$ cat src/rtl/ff_step_pkg.sv
// rtl/ff_step_pkg.sv - shared FSM encoding and default timing constants for the step controller
package ff_step_pkg;

   typedef enum logic [1:0] {
      IDLE         = 2'd0,
      FIRE         = 2'd1,
      WAIT_RELEASE = 2'd2
   } state_t;

   // 10 ms debounce and 0.5 s auto-step period at 100 MHz
   localparam int DEFAULT_DEBOUNCE_CYCLES = 1_000_000;
   localparam int DEFAULT_AUTO_DIV        = 50_000_000;

endpackage

$ cat src/rtl/btn_debounce.sv
// rtl/btn_debounce.sv - two-flop synchronizer followed by a consecutive-sample debounce counter
module btn_debounce
   import ff_step_pkg::*;
#(
   parameter int DEBOUNCE_CYCLES = DEFAULT_DEBOUNCE_CYCLES
) (
   input  logic Clk,
   input  logic notRst,
   input  logic raw,
   output logic stable
);

   localparam int CW = $clog2(DEBOUNCE_CYCLES + 1);
   localparam logic [CW-1:0] LIMIT = CW'(DEBOUNCE_CYCLES);

   logic sync1;
   logic sync2;
   logic [CW-1:0] cnt;

   always_ff @(posedge Clk or negedge notRst) begin
      if (!notRst) begin
         sync1  <= 1'b0;
         sync2  <= 1'b0;
         stable <= 1'b0;
         cnt    <= '0;
      end else begin
         sync1 <= raw;
         sync2 <= sync1;
         // any sample matching the current level restarts the qualification window
         if (sync2 == stable) begin
            cnt <= '0;
         end else if (cnt == LIMIT) begin
            stable <= sync2;
            cnt    <= '0;
         end else begin
            cnt <= cnt + 1'b1;
         end
      end
   end

endmodule

$ cat src/rtl/ff_step_controller.sv
// rtl/ff_step_controller.sv - one clean ff_ce pulse per debounced press; AUTO_STEP_EN adds divided auto-stepping
module ff_step_controller
   import ff_step_pkg::*;
#(
   parameter int DEBOUNCE_CYCLES = DEFAULT_DEBOUNCE_CYCLES,
`ifdef AUTO_STEP_EN
   parameter int AUTO_DIV        = DEFAULT_AUTO_DIV,
`endif
   parameter int CNT_W           = 8
) (
   input  logic             Clk,
   input  logic             notRst,
   input  logic             btn,
   input  logic             hold,
`ifdef AUTO_STEP_EN
   input  logic             auto_mode,
`endif
   output logic             ff_ce,
   output logic [CNT_W-1:0] step_count,
   output logic             busy,
   output logic [1:0]       state
);

   localparam logic [1:0] S_IDLE = IDLE;
   localparam logic [1:0] S_FIRE = FIRE;
   localparam logic [1:0] S_WAIT = WAIT_RELEASE;

   logic       stable;
   logic       stable_q;
   logic       press;
   logic       tick;
   logic [1:0] state_next;

   btn_debounce #(
      .DEBOUNCE_CYCLES(DEBOUNCE_CYCLES)
   ) u_debounce (
      .Clk   (Clk),
      .notRst(notRst),
      .raw   (btn),
      .stable(stable)
   );

   assign press = stable & ~stable_q;

`ifdef AUTO_STEP_EN
   localparam int DW = $clog2(AUTO_DIV);
   localparam logic [DW-1:0] DIV_LAST = DW'(AUTO_DIV - 1);

   logic [DW-1:0] div;
   logic          div_run;

   assign div_run = auto_mode & ~hold & (state == S_IDLE);
   assign tick    = div_run & (div == DIV_LAST);

   always_ff @(posedge Clk or negedge notRst) begin
      if (!notRst) begin
         div <= '0;
      end else if (!div_run || tick) begin
         div <= '0;
      end else begin
         div <= div + 1'b1;
      end
   end
`else
   assign tick = 1'b0;
`endif

   // a press seen while held or busy is dropped, never queued
   always_comb begin
      state_next = S_IDLE;
      case (state)
         S_IDLE:  state_next = ((press && !hold) || tick) ? S_FIRE : S_IDLE;
         S_FIRE:  state_next = stable ? S_WAIT : S_IDLE;
         S_WAIT:  state_next = stable ? S_WAIT : S_IDLE;
         default: state_next = S_IDLE;
      endcase
   end

   always_ff @(posedge Clk or negedge notRst) begin
      if (!notRst) begin
         state      <= S_IDLE;
         stable_q   <= 1'b0;
         ff_ce      <= 1'b0;
         step_count <= '0;
      end else begin
         state    <= state_next;
         stable_q <= stable;
         ff_ce    <= (state_next == S_FIRE);
         if (state == S_FIRE) begin
            step_count <= step_count + 1'b1;
         end
      end
   end

   assign busy = (state != S_IDLE);

endmodule

$ cat config.mk
export PLATFORM = asap7
export DESIGN_NAME = ff_step_controller
export DESIGN_NICKNAME = d
export VERILOG_FILES = /design/src/rtl/ff_step_pkg.sv /design/src/rtl/btn_debounce.sv /design/src/rtl/ff_step_controller.sv
export SDC_FILE = /design/constraint.sdc
export NUM_CORES = 1
export LEC_CHECK = 0
export BUFFER_PORTS_ARGS = -buffer_cell BUFx2_ASAP7_75t_R
export CAP_MARGIN = 20
export CORE_AREA = 1 1 8.1 8.3
export CORNER = TC
export CTS_BUF_LIST = BUFx16f_ASAP7_75t_R
export CTS_CLUSTER_DIAMETER = 25
export DETAILED_ROUTE_END_ITERATION = 8
export DIE_AREA = 0 0 9.1 9.3
export PLACE_DENSITY = 0.76
export SLEW_MARGIN = 30
export SYNTH_ARGS = -nofsm -noshare
export SYNTH_HDL_FRONTEND = slang
export SYNTH_HIERARCHICAL = 1
export SYNTH_MINIMUM_KEEP_SIZE = 0
export SYNTH_SLANG_ARGS = --single-unit
$ cat constraint.sdc
# times in ps, capacitances in fF
create_clock -name Clk -period 330 [get_ports Clk]
set_input_delay 33 -clock Clk [delete_from_list [all_inputs] [get_ports Clk]]
set_output_delay 33 -clock Clk [all_outputs]
set_load 1 [all_outputs]
$ cat asap7_excerpts/config.mk
# Some lines of asap7/config.mk
# The design's config.mk overrides what is set with ?=.
export DONT_USE_CELLS          = *x1p*_ASAP7* *xp*_ASAP7*
export DONT_USE_CELLS          += SDF* ICG*
export IO_PLACER_H             ?= M4
export IO_PLACER_V             ?= M5
export MIN_ROUTING_LAYER       ?= M2
export MIN_CLK_ROUTING_LAYER   ?= M4
export MAX_ROUTING_LAYER       ?= M7
$ cat asap7_excerpts/tech.lef
# Some lines of asap7/lef/asap7_tech_1x_201209.lef
LAYER M1
  TYPE ROUTING ;
  DIRECTION VERTICAL ;
  PITCH 0.036 ;
  WIDTH 0.018 ;
END M1
LAYER M2
  TYPE ROUTING ;
  DIRECTION HORIZONTAL ;
  WIDTH 0.018 ;
  PITCH 0.045 0.036 ;
END M2
LAYER M3
  TYPE ROUTING ;
  DIRECTION VERTICAL ;
  PITCH 0.036 ;
  WIDTH 0.018 ;
END M3
LAYER M4
  TYPE ROUTING ;
  DIRECTION HORIZONTAL ;
  PITCH 0.048 ;
  WIDTH 0.024 ;
END M4
LAYER M5
  TYPE ROUTING ;
  DIRECTION VERTICAL ;
  PITCH 0.048 ;
  WIDTH 0.024 ;
END M5
LAYER M6
  TYPE ROUTING ;
  DIRECTION HORIZONTAL ;
  PITCH 0.064 ;
  WIDTH 0.032 ;
END M6
LAYER M7
  TYPE ROUTING ;
  DIRECTION VERTICAL ;
  PITCH 0.064 ;
  WIDTH 0.032 ;
  TYPE ROUTING ;
  DIRECTION VERTICAL ;
END M7
# Some lines of asap7/lef/asap7sc7p5t_28_R_1x_220121a.lef
SITE asap7sc7p5t
  CLASS CORE ;
  SIZE 0.054 BY 0.270 ;
END asap7sc7p5t
$ cat asap7_excerpts/setRC.tcl
# Some lines of asap7/setRC.tcl
# Resistance in kohm and capacitance in fF, per um of wire. Final timing uses extracted values instead.
set_layer_rc -layer M2 -resistance 4.62311E-02 -capacitance 1.84542E-01
set_layer_rc -layer M3 -resistance 3.63251E-02 -capacitance 1.53955E-01
set_layer_rc -layer M4 -resistance 2.03083E-02 -capacitance 1.89434E-01
set_layer_rc -layer M5 -resistance 1.93005E-02 -capacitance 1.71593E-01
set_layer_rc -layer M6 -resistance 1.18619E-02 -capacitance 1.76146E-01
set_layer_rc -layer M7 -resistance 1.25311E-02 -capacitance 1.47030E-01
set_wire_rc -signal -resistance 3.23151E-02 -capacitance 1.73323E-01
set_wire_rc -clock -resistance 5.13971E-02 -capacitance 1.44549E-01
$ cat asap7_excerpts/cells.lib
/* An excerpt, not the whole library; the values are those that the flow read. Cells: for some kinds
   of gate, the type with the most total area after synthesis (run 1). It also covers part of the
   worst setup path after synthesis (run 1). Some of that path's arcs have their delay table, in
   full. Of an arc's conditions, only those that set its delay on the path are kept. The other
   tables are samples, cut to their first index points. Units and nominal conditions, the same in
   each file, are given once. Everything else is left out. */
/* asap7/lib/NLDM/asap7sc7p5t_INVBUF_RVT_TT_nldm_220122.lib.gz */
library (asap7sc7p5t_INVBUF_RVT_TT_nldm_211120) {
  delay_model : table_lookup;
  capacitive_load_unit (1,ff);
  leakage_power_unit : "1pW";
  time_unit : "1ps";
  voltage_unit : "1V";
  nom_temperature : 25;
  nom_voltage : 0.7;
  operating_conditions (PVT_0P7V_25C) {
    process : 1;
    temperature : 25;
    voltage : 0.7;
  }
  lu_table_template (delay_template_7x7_x1) {
    variable_1 : input_net_transition;
    variable_2 : total_output_net_capacitance;
  }
  cell (BUFx6f_ASAP7_75t_R) {
    area : 0.1458;
    pin (Y) {
      direction : output;
      function : "A";
      max_capacitance : 184.32;
      timing () {
        related_pin : "A";
        timing_sense : positive_unate;
        timing_type : combinational;
        cell_fall (delay_template_7x7_x1) {
          index_1 ("5, 10, 20, 40, 80, 160, 320");
          index_2 ("2.88, 5.76, 11.52, 23.04, 46.08, 92.16, 184.32");
          values ( \
            "15.8558, 18.1043, 21.8641, 28.5753, 41.4033, 66.7055, 117.228", \
            "17.6858, 19.9362, 23.7036, 30.4251, 43.2495, 68.5685, 119.083", \
            "21.2604, 23.4789, 27.2467, 33.9522, 46.7578, 72.028, 122.543", \
            "27.2737, 29.6023, 33.501, 40.2615, 53.0502, 78.4474, 128.971", \
            "35.5785, 38.1133, 42.1747, 49.1103, 61.9839, 87.2891, 137.748", \
            "46.8189, 49.6562, 54.0969, 61.3466, 74.2953, 99.6163, 150.213", \
            "62.2754, 65.5446, 70.569, 78.3292, 91.6669, 116.761, 167" \
          );
        }
      }
    }
    pin (A) {
      direction : input;
      capacitance : 1.20287;
      rise_capacitance : 1.20169;
      fall_capacitance : 1.20287;
    }
  }
}
/* asap7/lib/NLDM/asap7sc7p5t_OA_RVT_TT_nldm_211120.lib.gz */
library (asap7sc7p5t_OA_RVT_TT_nldm_211120) {
  lu_table_template (delay_template_7x7_x1) {
    variable_1 : input_net_transition;
    variable_2 : total_output_net_capacitance;
  }
  power_lut_template (power_template_7x7_x1) {
    variable_1 : input_transition_time;
    variable_2 : total_output_net_capacitance;
  }
  cell (OA211x2_ASAP7_75t_R) {
    area : 0.11664;
    pin (Y) {
      direction : output;
      function : "(A1 * B * C) + (A2 * B * C)";
      max_capacitance : 92.16;
      timing () {
        related_pin : "B";
        timing_sense : positive_unate;
        timing_type : combinational;
        when : "(A1 * !A2 * C)";
        cell_rise (delay_template_7x7_x1) {
          index_1 ("5, 10, 20, 40, 80, 160, 320");
          index_2 ("1.44, 2.88, 5.76, 11.52, 23.04, 46.08, 92.16");
          values ( \
            "26.8818, 31.0281, 37.9467, 50.1632, 73.3095, 118.95, 209.947", \
            "28.1596, 32.3016, 39.224, 51.4423, 74.5994, 120.24, 211.237", \
            "30.5514, 34.6914, 41.607, 53.8302, 76.9886, 122.632, 213.629", \
            "35.2752, 39.3389, 46.2939, 58.5393, 81.6918, 127.335, 218.341", \
            "41.9264, 46.1961, 53.2508, 65.6439, 88.9359, 134.556, 225.561", \
            "51.2386, 55.7007, 62.8966, 75.3575, 98.6888, 144.629, 235.633", \
            "61.6495, 66.6284, 74.2375, 86.9493, 110.284, 155.894, 247.075" \
          );
        }
      }
    }
    pin (A1) {
      direction : input;
      capacitance : 0.488092;
      rise_capacitance : 0.483123;
      fall_capacitance : 0.488092;
    }
    pin (A2) {
      direction : input;
      capacitance : 0.516908;
      rise_capacitance : 0.516651;
      fall_capacitance : 0.516908;
    }
    pin (B) {
      direction : input;
      capacitance : 0.393812;
      rise_capacitance : 0.393812;
      fall_capacitance : 0.387549;
    }
    pin (C) {
      direction : input;
      capacitance : 0.404454;
      rise_capacitance : 0.404454;
      fall_capacitance : 0.395856;
    }
  }
  cell (OAI21x1_ASAP7_75t_R) {
    area : 0.11664;
    leakage_power () {
      value : 140.085;
    }
    pin (Y) {
      direction : output;
      function : "(!A1 * !A2) + (!B)";
      max_capacitance : 46.08;
      internal_power () {
        related_pin : "B";
        when : "(!A1 * A2)";
        rise_power (power_template_7x7_x1) {
          index_1 ("5, 10, 20");
          index_2 ("0.72, 1.44, 2.88");
          values ( \
            "0.340016, 0.343668, 0.349536", \
            "0.330112, 0.336726, 0.33913", \
            "0.325808, 0.327741, 0.335366" \
          );
        }
      }
    }
    pin (A1) {
      direction : input;
      capacitance : 1.1124;
      rise_capacitance : 1.1124;
      fall_capacitance : 1.09705;
    }
    pin (A2) {
      direction : input;
      capacitance : 0.952497;
      rise_capacitance : 0.952497;
      fall_capacitance : 0.952422;
    }
    pin (B) {
      direction : input;
      capacitance : 1.25069;
      rise_capacitance : 1.24855;
      fall_capacitance : 1.25069;
    }
  }
}
/* asap7/lib/NLDM/asap7sc7p5t_SEQ_RVT_TT_nldm_220123.lib */
library (asap7sc7p5t_SEQ_RVT_TT_nldm_220123) {
  lu_table_template (delay_template_7x7) {
    variable_1 : input_net_transition;
    variable_2 : total_output_net_capacitance;
  }
  power_lut_template (passive_power_template_7x1) {
    variable_1 : input_transition_time;
  }
  cell (DFFASRHQNx1_ASAP7_75t_R) {
    area : 0.37908;
    leakage_power () {
      value : 288.555;
    }
    pin (QN) {
      direction : output;
      function : "IQN";
      max_capacitance : 46.08;
      timing () {
        related_pin : "CLK";
        timing_sense : non_unate;
        timing_type : rising_edge;
        cell_fall (delay_template_7x7) {
          index_1 ("5, 10, 20, 40, 80, 160, 320");
          index_2 ("0.72, 1.44, 2.88, 5.76, 11.52, 23.04, 46.08");
          values ( \
            "52.3163, 58.133, 67.2161, 80.6453, 102.26, 141.037, 216.121", \
            "54.0278, 59.8579, 68.9454, 82.3745, 103.994, 142.767, 217.848", \
            "57.3852, 63.2169, 72.3062, 85.7377, 107.359, 146.133, 221.215", \
            "63.0432, 68.8819, 77.9739, 91.4094, 113.046, 151.79, 226.828", \
            "71.2421, 77.1001, 86.1947, 99.6339, 121.274, 160.028, 235.072", \
            "82.509, 88.3227, 97.4044, 110.844, 132.466, 171.227, 246.26", \
            "97.6352, 103.419, 112.47, 125.896, 147.549, 186.348, 261.403" \
          );
        }
      }
    }
    pin (CLK) {
      direction : input;
      capacitance : 0.462899;
      rise_capacitance : 0.462899;
      fall_capacitance : 0.461096;
      internal_power () {
        when : "(!D * !RESETN * !SETN * !QN)";
        rise_power (passive_power_template_7x1) {
          index_1 ("5, 10");
          values ( \
            "0.267014, 0.264108" \
          );
        }
      }
    }
    pin (D) {
      direction : input;
      capacitance : 0.561679;
      rise_capacitance : 0.561679;
      fall_capacitance : 0.558755;
    }
    pin (RESETN) {
      direction : input;
      capacitance : 0.73979;
      rise_capacitance : 0.73979;
      fall_capacitance : 0.737324;
    }
    pin (SETN) {
      direction : input;
      capacitance : 1.07945;
      rise_capacitance : 1.07724;
      fall_capacitance : 1.07945;
    }
    ff (IQN,IQNN) {
      clear : "!SETN";
      clocked_on : "CLK";
      next_state : "!D";
      preset : "!RESETN";
    }
  }
}
/* asap7/lib/NLDM/asap7sc7p5t_SIMPLE_RVT_TT_nldm_211120.lib.gz */
library (asap7sc7p5t_SIMPLE_RVT_TT_nldm_211120) {
  cell (NAND2x1_ASAP7_75t_R) {
    area : 0.08748;
    leakage_power () {
      value : 91.2355;
    }
    pin (Y) {
      direction : output;
      function : "(!A) + (!B)";
      max_capacitance : 46.08;
    }
    pin (A) {
      direction : input;
      capacitance : 0.990183;
      rise_capacitance : 0.990183;
      fall_capacitance : 0.953971;
    }
    pin (B) {
      direction : input;
      capacitance : 0.990331;
      rise_capacitance : 0.988843;
      fall_capacitance : 0.990331;
    }
  }
}
-- After elaboration in Yosys (flattened, before gate mapping)
Index checks and enable logic that the tools add are counted.
- bits of input ports: 4
- logic and storage cells: 29
- output and inout port bits: 12
- register bits: 35
- add/sub/neg operators: 2
- bitwise logic cells: 3
- mux-type cells: 5
- equal/unequal tests: 5
- reductions and logical operators: 6
- operators with widths (cell ; number):
    2-to-1 mux 20 bit ; 2
    adder 20 x 1 -> 20 bit (second input constant) ; 1
    equality test 20 bit (second input constant) ; 1
    adder 8 x 1 -> 8 bit (second input constant) ; 1
    equality test 2 x 1 -> 1 bit (second input constant) ; 2
    one-hot mux 2 bit (2 select lines) ; 1
    equality test 2 bit (second input constant) ; 1
    logical NOT 2 bit ; 1
    2-to-1 mux 2 bit ; 1
    NOT 1 bit ; 2
    AND reduction 2 bit ; 1
    nonzero test 2 bit ; 1
    OR reduction 2 bit ; 1
    AND 1 bit ; 1
    equality test 1 bit ; 1
    logical AND 1 bit ; 1
    logical NOT 1 bit ; 1
    2-to-1 mux 1 bit ; 1

-- Logic depth before layout (Yosys ltp)
Gate-level depths: netlist (run 1).
- depth in word-level cells: 6
- mapped depth: 5
- depth with buffers taken out: 4

-- Cells and area by module
Netlist (run 1), hierarchy kept.
- by module, submodules not included (module ; area each (sq um) ; times used ; cells an instance):
    btn_debounce ; 16.971 ; 1 ; 106
    ff_step_controller ; 7.217 ; 1 ; 45

-- Least setup slack after synthesis (run 1)
Ideal clock, no wire load.
- path type: flip-flop to flip-flop
- start: register u_debounce.cnt[0]
- end: register u_debounce.cnt[16]
- path slack: 66.0 ps
- buffers on the path: 1
- arrival: 244.4 ps
- setup time: 19.6 ps
- stages on the path, launching flop included: 6
- period minus slack after synthesis: 264.0 ps
- data required time: 310.4 ps
- path through: DFFASRHQNx1 -> OR5x1 -> BUFx6f -> OR4x1 -> OAI21x1 -> OA211x2
- cells in the longest elaborated chain, start to end: 3
- elaborated cells on any way between the ends: 4
- those cells by class: 1 x add/sub; 1 x eq/ne; 2 x mux
- ends and longest elaborated chain (item ; line ; text):
    start, declared ; btn_debounce.sv:18 ; logic [CW-1:0] cnt;
    start signal, assigned ; btn_debounce.sv:36 ; cnt <= cnt + 1'b1;
    adder 20 x 1 -> 20 bit or equality test 20 bit (tied branches) ; btn_debounce.sv:36, btn_debounce.sv:32 ;
    2-to-1 mux 20 bit (*) ; btn_debounce.sv:32 ; end else if (cnt == LIMIT) begin
    2-to-1 mux 20 bit (*) ; btn_debounce.sv:30 ; if (sync2 == stable) begin
Mark *: on every way between the ends. The rest lies on a longest branch, timed or not.
A chain may end at the register's enable or synchronous reset.

-- Worst setup path in the final report (run 1)
- start: register u_debounce.cnt[2]
- end: register u_debounce.cnt[19]
Same word-level chain as after synthesis.

-- Use of the excerpt's cells after synthesis (run 1)
- instances and area (library cell ; number ; area of all instances (sq um)):
    DFFASRHQNx1 ; 34 ; 12.889
    OAI21x1 ; 10 ; 1.166
    NAND2x1 ; 12 ; 1.050
    OA211x2 ; 3 ; 0.350
    BUFx6f ; 1 ; 0.146
    types not in the excerpt (25) ; 91 ; 8.588
    all cells ; 151 ; 24.188

-- Worst setup path after synthesis (run 1), arc by arc
Ideal clock, no wire load.
- path type: flip-flop to flip-flop
- launch clock arrival: 0.0 ps
- arcs (library cell ; pins ; edges ; input transition (ps) ; load capacitance (fF) ; arc delay (ps) ; arrival at the output (ps)):
    DFFASRHQNx1 ; CLK to QN ; rise to fall ; 0.0 ; 4.44 ; 72.7 ; 72.7
    OR5x1 ; E to Y ; fall to fall ; 48.0 ; 1.79 ; 59.0 ; 131.7
    BUFx6f ; A to Y ; fall to fall ; 24.2 ; 6.31 ; 25.1 ; 156.8
    OR4x1 ; A to Y ; fall to fall ; 12.2 ; 3.41 ; 45.7 ; 202.6
    OAI21x1 ; A2 to Y ; fall to rise ; 32.1 ; 0.39 ; 14.8 ; 217.4
    OA211x2 ; B to Y ; rise to rise ; 15.6 ; 0.56 ; 27.0 ; 244.4
- arrival: 244.4 ps
- data required time: 310.4 ps
- path slack: 66.0 ps

==> flow_metrics.env, run 1 <==
export IMPL_status="finished clean"
export IMPL_multi_input_area_um2=9.99
export IMPL_crit_family="simple AND/OR/NAND/NOR gates"
export IMPL_synth_cells=151
export IMPL_tightest_slew_ps=146
export IMPL_p_per_area_nw_per_um2=8200
export IMPL_required_ps=351
export IMPL_cts_tree="built"
export IMPL_fin_crit_sh=0.893
export IMPL_utilization=0.600
export IMPL_clk_pin_slew_ps=10
export IMPL_cts_max_level=2
export IMPL_relSlewSlack=0.544
export IMPL_yosysTopAreaCellShare=0.533
export IMPL_cts_resized=0
export IMPL_grt_max_degree=35
export IMPL_hold_buffers=1
export IMPL_wirelength_um=363
export IMPL_nets=207
export IMPL_setup_viol=0
export IMPL_startpoint_type="flip-flop"
export IMPL_wl_per_cell_um=1.42
export IMPL_n_antenna_cell=0
export IMPL_slowest_delay_ps=81
export IMPL_avgSynthCellArea_um2=0.160
export IMPL_cap_violations=0
export IMPL_portBuffers=15
export IMPL_yosys_area_top_type="DFFASRHQNx1"
export IMPL_synthDistinctLibCells=30
export IMPL_core_um2=49.7
export IMPL_drcViolationCount=0
export IMPL_die_w_um=9.10
export IMPL_dr_pass1_iters=2
export IMPL_grt_pass1_vias=1432
export IMPL_cts_sinks=34
export IMPL_netlist_area_um2=24.2
export IMPL_finalMaxSlewViolations=0
export IMPL_cp_slowest_cell="OR5x1"
export IMPL_wl_m2_um=131
export IMPL_cts_root_buf="BUFx16f"
export IMPL_crit_arrival_ps=316
export IMPL_ys_seq_elements=34
export IMPL_yosysWarnings=33
export IMPL_overflow=0
export IMPL_p_leak_nw=21.4
export IMPL_end_kind="flip-flop"
export IMPL_fp_dieH_um=9.30
export IMPL_critPathBufInv=0
export IMPL_peakVddDrop_mv=2.71
export IMPL_final_cell_mix="34 x DFFASRHQNx1, 34 x TIEHIx1, 16 x INVx1, 16 x BUFx2, 12 x NAND2x1"
export IMPL_cts_made_buffers=5
export IMPL_post_dp_hpwl_um=261
export IMPL_skew_ps=2.71
export IMPL_start_util=0.487
export IMPL_hold_viol=0
export IMPL_tns_ps=0
export IMPL_cp_max_fo=11
export IMPL_final_antenna_net_count=0
export IMPL_period_needed_ps=295
export IMPL_dieArea_um2=84.6
export IMPL_fmax_mhz=3390
export IMPL_final_fill_count=260
export IMPL_wl_m4_um=25
export IMPL_vias=1523
export IMPL_dr_wl_m3_um=192
export IMPL_cts_path_max_buffers=2
export IMPL_drive_gt1_frac=0.279
export IMPL_grt_pass1_wl_um=601
export IMPL_track_usage=0.0569
export IMPL_syn_to_final_growth_pct=23.1
export IMPL_path_cells="OR5x1 -> OR3x1 -> OAI21x1 -> AND3x2"
export IMPL_drtIter0Drc=23
export IMPL_ys_seq_area_frac=0.533
export IMPL_r2r_slack_ps=35
export IMPL_fp_row_count=26
export IMPL_clock_latency_ps=40
export IMPL_critPathKind="reg -> reg"
export IMPL_postCtsSetupBuffers=0
export IMPL_viasPerCell=5.95
export IMPL_synthTopCellsByArea="DFFASRHQNx1 53%, OAI21x1 4.8%, NAND2x1 4.3%"
export IMPL_num_io_pins=16
export IMPL_rsz0062_at_grt="no"
export IMPL_gp_congestion=0.500
export IMPL_ff_latch_area_um2=12.9
export IMPL_hold_path_class="in -> reg"
==> Yosys cell counts (all sizes together) <==
| cell type | instances |
|---|---|
| AND3 | 12 |
| OR2 | 6 |
| OAI21 | 10 |
| AND5 | 1 |
| AO21 | 1 |
| OR4 | 9 |
| AOI21 | 1 |
| OR5 | 4 |
| XOR2 | 5 |
| XNOR2 | 5 |
| INV | 17 |
| NAND3 | 1 |
| BUF | 5 |
| AND2 | 8 |
| TIEHI | 2 |
| AND4 | 1 |
| NOR3 | 1 |
| OA21 | 1 |
| OR3 | 11 |
| OA31 | 1 |
| DFFASRHQN | 34 |
| NAND2 | 12 |
| OA211 | 3 |
==> registers in the layout, summed over array words and instances, names as in the netlist <==
| register | cells |
|---|---|
| u_debounce/stable | 1 |
| ff_ce | 1 |
| step_count | 8 |
| u_debounce/sync2 | 1 |
| u_debounce/cnt | 20 |
| u_debounce/sync1 | 1 |
| state | 1 |
| stable_q | 1 |
==> report_power, final <==
part / internal [mW] / total [mW] / leakage, nW / switching (mW)
combinational: 0.00383 / 0.0124 / 13.8 / 0.00857
clock: 0.107 / 0.160 / 2.76 / 0.0529
sequential: 0.0707 / 0.0715 / 4.89 / 0.000798
==> kinds of logic after synthesis <==
kind of cell	count (synthesis)	share of synthesized area
flip-flops	34	0.533
XOR/XNOR	10	0.0675
AO/OA/AOI/OAI	17	0.0844
AND/OR/NAND/NOR	66	0.261
buffers and inverters	22	0.0506
other	2	0.00362
==> cell type report <==
class	count	area share
Clock buffer	5	0.0538
Timing Repair Buffer	18	0.0450
Multi-Input combinational cell	93	0.335
Tap cell	52	0.0509
Inverter	17	0.0255
Tie cell	34	0.0499
Clock inverter	3	0.00685
Sequential cell	34	0.433
==> per-stage QoR <==
step / std cells / cell area [um^2] / hold slack [ps] / worst slack [ps] / total power [mW]
after CTS: 256 / 29.8 / 12.5 / 38.3 / 0.245
after floorplan: 183 / 25.6 / 11.8 / 66.0 / 0.0805
after global placement: 247 / 27.9 / 38.6 / 44.6 / 0.0847
final: 256 / 29.8 / 12.4 / 35.4 / 0.244
after detailed placement: 247 / 27.9 / 38.5 / 40.1 / 0.0849
after global routing: 256 / 29.8 / 12.3 / 29.5 / 0.250
==> routing by layer <==
metal / vias to the layer above / global-route usage / part of all wire
M1: 577 / - / -
M4: 16 / 0.0186 / 0.069
M7: - / 0 / 0
M3: 51 / 0.115 / 0.53
M2: 879 / 0.118 / 0.36
M6: 0 / 0 / 0
M5: 0 / 0.0260 / 0.036
==> worst paths after layout <==
| check | startpoint | end | cells past startpoint |
|---|---|---|---|
| max | u_debounce/cnt[2]$_DFF_PN0_ | u_debounce/cnt[19]$_DFF_PN0_ | 4 |
| min | btn | u_debounce/sync1$_DFF_PN0_ | 2 |
| max reg2reg | u_debounce/cnt[2]$_DFF_PN0_ | u_debounce/cnt[19]$_DFF_PN0_ | 4 |
| min reg2reg | u_debounce/sync1$_DFF_PN0_ | u_debounce/sync2$_DFF_PN0_ | 1 |
| max in group asynchronous | notRst | u_debounce/cnt[13]$_DFF_PN0_ | 1 |
| min in group asynchronous | notRst | step_count[0]$_DFFE_PN0P_ | 1 |
(Power assumes the default switching activity.)
==> run 2: changes to the inputs <==
--- a/config.mk
+++ b/config.mk
@@ -7,13 +7,13 @@
 export LEC_CHECK = 0
 export BUFFER_PORTS_ARGS = -buffer_cell BUFx2_ASAP7_75t_R
 export CAP_MARGIN = 20
-export CORE_AREA = 1 1 8.1 8.3
+export CORE_AREA = 1 1 9.8 10
 export CORNER = TC
 export CTS_BUF_LIST = BUFx16f_ASAP7_75t_R
 export CTS_CLUSTER_DIAMETER = 25
 export DETAILED_ROUTE_END_ITERATION = 8
-export DIE_AREA = 0 0 9.1 9.3
-export PLACE_DENSITY = 0.76
+export DIE_AREA = 0 0 10.8 11
+export PLACE_DENSITY = 0.57
 export SLEW_MARGIN = 30
 export SYNTH_ARGS = -nofsm -noshare
 export SYNTH_HDL_FRONTEND = slang
==> flow_metrics.env, run 2 (synthesized netlist as in run 1, its figures left out) <==
export IMPL_cap_violations=0
export IMPL_portBuffers=15
export IMPL_fmax_mhz=3430
export IMPL_grt_pass1_vias=1389
export IMPL_critPathKind="reg -> reg"
export IMPL_final_fill_count=388
export IMPL_p_per_area_nw_per_um2=8010
export IMPL_dr_max_layer_used="M5"
export IMPL_biggestRegsByFlops="u_debounce/cnt (20), step_count (8)"
export IMPL_cts_sinks=34
export IMPL_n_antenna_cell=0
export IMPL_regMostFlops="u_debounce/cnt"
export IMPL_die_w_um=10.8
export IMPL_clock_latency_ps=40
export IMPL_cts_root_buf="BUFx16f"
export IMPL_drtIter0Drc=39
export IMPL_tns_ps=0
export IMPL_hold_viol=0
export IMPL_cp_slowest_cell="OR5x1"
export IMPL_cp_max_fo=11
export IMPL_intPower_mw=0.181
export IMPL_post_dp_hpwl_um=260
export IMPL_p_sw_mw=0.0607
export IMPL_skew_ps=2.20
export IMPL_crit_arrival_ps=313
export IMPL_core_um2=77.9
export IMPL_grt_pass1_wl_um=615
export IMPL_dr_pass1_iters=2
export IMPL_track_usage=0.0406
export IMPL_critPathBufInv=0
export IMPL_wl_m2_um=150
export IMPL_wl_m4_um=32
export IMPL_rsz0062_at_grt="no"
export IMPL_drive_gt1_frac=0.275
export IMPL_grt_max_degree=35
export IMPL_finalMaxSlewViolations=0
export IMPL_seq_power_share=0.296
export IMPL_cts_tree="built"
export IMPL_crit_family="simple AND/OR/NAND/NOR gates"
export IMPL_period_needed_ps=292
export IMPL_gp_congestion=0.492
export IMPL_wl_per_cell_um=1.36
export IMPL_slowest_delay_ps=80
export IMPL_cts_max_level=2
export IMPL_fp_dieH_um=11
export IMPL_tightest_slew_ps=148
export IMPL_cts_path_max_buffers=2
export IMPL_dr_wl_m3_um=175
export IMPL_nets=207
export IMPL_hold_path_class="in -> reg"
export IMPL_postCtsSetupBuffers=0
export IMPL_dieArea_um2=119
export IMPL_viasPerCell=5.61
export IMPL_clockPowerShare=0.653
export IMPL_fin_crit_sh=0.884
export IMPL_start_util=0.310
export IMPL_final_cell_mix="34 x DFFASRHQNx1, 34 x TIEHIx1, 17 x INVx1"
export IMPL_end_kind="flip-flop"
export IMPL_p_leak_nw=21.3
export IMPL_vias=1514
export IMPL_wirelength_um=366
export IMPL_cts_made_buffers=5
export IMPL_largest_register_ffs=20
export IMPL_fp_row_count=33
export IMPL_num_io_pins=16
export IMPL_utilization=0.387
export IMPL_drcViolationCount=0
export IMPL_cts_resized=0
export IMPL_required_ps=351
export IMPL_relSlewSlack=0.537
export IMPL_path_cells="OR5x1 -> OR3x1 -> OAI21x1 -> AND3x2"
export IMPL_startpoint_type="flip-flop"
export IMPL_status="finished clean"
export IMPL_setup_viol=0
export IMPL_overflow=0
export IMPL_final_antenna_net_count=0
export IMPL_peakVddDrop_mv=2.47
export IMPL_combPwrFrac=0.051
export IMPL_swShare=0.251
export IMPL_clk_pin_slew_ps=10
export IMPL_syn_to_final_growth_pct=24.7
## run 2: changes by cell type in the layout (fill, tap and decap cells not counted)
cell   delta
INVx1     +1
INVx4     -1
## run 2: stage by stage
step | cell area, um^2 | hold slack (ps) | instances | worst slack (ps) | power, mW
after detailed placement | 28.3 | 38.7 | 261 | 39.9 | 0.0849
after global routing | 30.2 | 12.8 | 270 | 29.3 | 0.248
after global placement | 28.3 | 38.3 | 261 | 43.2 | 0.0849
final | 30.2 | 13.0 | 270 | 38.3 | 0.242
after CTS | 30.2 | 12.5 | 270 | 38.0 | 0.243
after floorplan | 25.6 | 11.8 | 183 | 66.0 | 0.0805
## run 2: power groups by stage
stage               sequential [mW]  combinational (mW)  clock [mW]
CTS                          0.0715              0.0124       0.159
detailed placement           0.0727              0.0122           0
global placement             0.0727              0.0122           0
finish                       0.0715              0.0124       0.158
global route                 0.0716              0.0134       0.163
floorplan                    0.0735             0.00705           0
## run 2: per-layer routing
| layer | GRT usage | vias up |
|---|---|---|
| M1 | - | 575 |
| M2 | 0.0895 | 876 |
| M3 | 0.0771 | 54 |
| M4 | 0.0193 | 9 |
| M5 | 0.0140 | 0 |
| M6 | 0 | 0 |
| M7 | 0 | - |
## run 2: area by class of cell
| type | instances | area [um^2] | share of cell area |
|---|---|---|---|
| clock buffer | 5 | 1.60 | 0.0532 |
| multi-input combinational | 93 | 9.99 | 0.331 |
| inverter | 17 | 0.758 | 0.0251 |
| sequential | 34 | 12.9 | 0.427 |
| clock inverter | 3 | 0.160 | 0.00532 |
| tap | 66 | 1.92 | 0.0638 |
| timing repair buffer | 18 | 1.34 | 0.0445 |
| tie | 34 | 1.49 | 0.0493 |
## run 2: timing repair
item,4_1_cts,5_1_grt
endpoints found under the setup margin,0,0
hold buffers,1,0
hold endpoints to repair,1,0
## run 2: worst register-to-register path, stage delays in order (launching register included)
cell	delay [ps]
DFFASRHQNx1	70
OR5x1	81
OR3x1	70
OAI21x1	23
AND3x2	30
## run 2: final timing paths
check                                             from                            to  slack (ps)  depth (start not counted)
max                        u_debounce/cnt[2]$_DFF_PN0_  u_debounce/cnt[19]$_DFF_PN0_          38                          4
min                                                btn    u_debounce/sync1$_DFF_PN0_          13                          2
max reg2reg                u_debounce/cnt[2]$_DFF_PN0_  u_debounce/cnt[19]$_DFF_PN0_          38                          4
min reg2reg                 u_debounce/sync1$_DFF_PN0_    u_debounce/sync2$_DFF_PN0_          46                          1
max in group asynchronous                       notRst  u_debounce/cnt[13]$_DFF_PN0_         280                          1
min in group asynchronous                       notRst            state[1]$_DFF_PN0_          21                          1
==> run 3: changes to the inputs <==
--- a/config.mk
+++ b/config.mk
@@ -13,7 +13,7 @@
 export CTS_CLUSTER_DIAMETER = 25
 export DETAILED_ROUTE_END_ITERATION = 8
 export DIE_AREA = 0 0 10.8 11
-export PLACE_DENSITY = 0.57
+export PLACE_DENSITY = 0.48
 export SLEW_MARGIN = 30
 export SYNTH_ARGS = -nofsm -noshare
 export SYNTH_HDL_FRONTEND = slang
==> flow_metrics.env, run 3 (synthesized netlist as in run 1, its figures left out) <==
export IMPL_final_fill_count=392
export IMPL_tightest_slew_ps=155
export IMPL_cts_made_buffers=5
export IMPL_skew_ps=1.73
export IMPL_num_io_pins=16
export IMPL_dr_pass1_iters=2
export IMPL_start_util=0.310
export IMPL_tns_ps=0
export IMPL_finalMaxSlewViolations=0
export IMPL_path_cells="OR5x1 -> OR3x1 -> OAI21x1 -> AND3x2"
export IMPL_post_dp_hpwl_um=273
export IMPL_fp_row_count=33
export IMPL_drive_gt1_frac=0.275
export IMPL_period_needed_ps=293
export IMPL_status="finished clean"
export IMPL_design_area_um2=30.2
export IMPL_grt_pass1_wl_um=657
export IMPL_dieArea_um2=119
export IMPL_portBuffers=15
export IMPL_cts_tree="built"
export IMPL_wirelength_um=388
export IMPL_gp_congestion=0.491
export IMPL_cts_sinks=34
export IMPL_cp_slowest_cell="OR5x1"
export IMPL_dpl_cell_area_um2=28.3
export IMPL_drtIter0Drc=45
export IMPL_finalPower_mw=0.242
export IMPL_overflow=0
export IMPL_syn_to_final_growth_pct=24.7
export IMPL_wl_per_cell_um=1.44
export IMPL_viasPerCell=5.62
export IMPL_cp_max_fo=11
export IMPL_relSlewSlack=0.517
export IMPL_hold_path_class="in -> reg"
export IMPL_crit_arrival_ps=315
export IMPL_worst_r2r_cell_count=4
export IMPL_p_leak_nw=21.3
export IMPL_hold_viol=0
export IMPL_rsz0062_at_grt="no"
export IMPL_largest_register_ffs=20
export IMPL_biggestRegsByFlops="u_debounce/cnt (20), step_count (8)"
export IMPL_clock_latency_ps=40
export IMPL_p_per_area_nw_per_um2=8040
export IMPL_slowest_delay_ps=82
export IMPL_hold_buffers=1
export IMPL_grt_max_degree=35
export IMPL_fmax_mhz=3410
export IMPL_end_kind="flip-flop"
export IMPL_core_um2=77.9
export IMPL_drcViolationCount=0
export IMPL_postCtsSetupBuffers=0
export IMPL_required_ps=351
export IMPL_clk_pin_slew_ps=10
export IMPL_regMostFlops="u_debounce/cnt"
export IMPL_track_usage=0.0440
export IMPL_nets=207
export IMPL_cap_violations=0
export IMPL_die_w_um=10.8
export IMPL_instances_no_fill=270
export IMPL_dp_cells=261
export IMPL_peakVddDrop_mv=2.50
export IMPL_fin_crit_sh=0.889
export IMPL_min_path_cells=2
export IMPL_holdWs_ps=12.6
export IMPL_cts_max_level=2
export IMPL_final_cell_mix="34 x DFFASRHQNx1, 34 x TIEHIx1, 17 x INVx1"
export IMPL_critPathKind="reg -> reg"
export IMPL_final_antenna_net_count=0
export IMPL_grt_pass1_vias=1423
export IMPL_n_antenna_cell=0
export IMPL_cts_resized=0
export IMPL_fp_dieH_um=11
export IMPL_cts_path_max_buffers=2
export IMPL_setup_viol=0
export IMPL_vias=1518
export IMPL_cts_root_buf="BUFx16f"
export IMPL_startpoint_type="flip-flop"
run 3: final timing paths:
path                                             start                            to  slack [ps]
setup / recovery           u_debounce/cnt[2]$_DFF_PN0_  u_debounce/cnt[19]$_DFF_PN0_          37
hold / removal                                     btn    u_debounce/sync1$_DFF_PN0_          13
setup reg to reg           u_debounce/cnt[2]$_DFF_PN0_  u_debounce/cnt[19]$_DFF_PN0_          37
hold reg to reg             u_debounce/sync1$_DFF_PN0_    u_debounce/sync2$_DFF_PN0_          46
max in group asynchronous                       notRst  u_debounce/cnt[13]$_DFF_PN0_         277
min in group asynchronous                       notRst     step_count[7]$_DFFE_PN0P_          19
run 3: area by class of cell:
type / count / area, um^2 / area share
flip-flops and latches: 34 / 12.9 / 0.427
multi-input cells: 93 / 9.99 / 0.331
well taps: 66 / 1.92 / 0.0638
clock buffers: 5 / 1.60 / 0.0532
tie cells: 34 / 1.49 / 0.0493
repair buffers: 18 / 1.34 / 0.0445
inverters: 17 / 0.758 / 0.0251
clock inverters: 3 / 0.160 / 0.00532
run 3: worst max-delay path: cells and delay by family (launching register included):
kind	cells	cell delay (ps)
DFF	1	70
and+or+nand+nor	3	180
AOI/OAI and AO/OA	1	23
run 3: metal layers:
metal | GRT usage | part of all wire | routed length [um] | vias to the layer above
M7 | 0 | 0 | 0 | -
M6 | 0 | 0 | 0 | 0
M5 | 0.0189 | 0.028 | 11 | 0
M4 | 0.0158 | 0.077 | 30 | 11
M3 | 0.0781 | 0.46 | 180 | 67
M2 | 0.105 | 0.43 | 166 | 864
M1 | - | - | - | 576
run 3: through the flow:
step           worst slack, ps   util
3_3_place_gp              41.5  0.363
5_1_grt                   26.4  0.387
4_1_cts                   36.2  0.387
6_report                  36.7  0.387
3_5_place_dp              36.6  0.363
2_1_floorplan             66.0      -
run 3: power by group:
part           internal [mW]  total (mW)  leakage [nW]  switching, mW
Sequential            0.0707      0.0716          4.89       0.000915
Clock                  0.106       0.158          2.69         0.0519
Combinational        0.00383      0.0123          13.8        0.00849
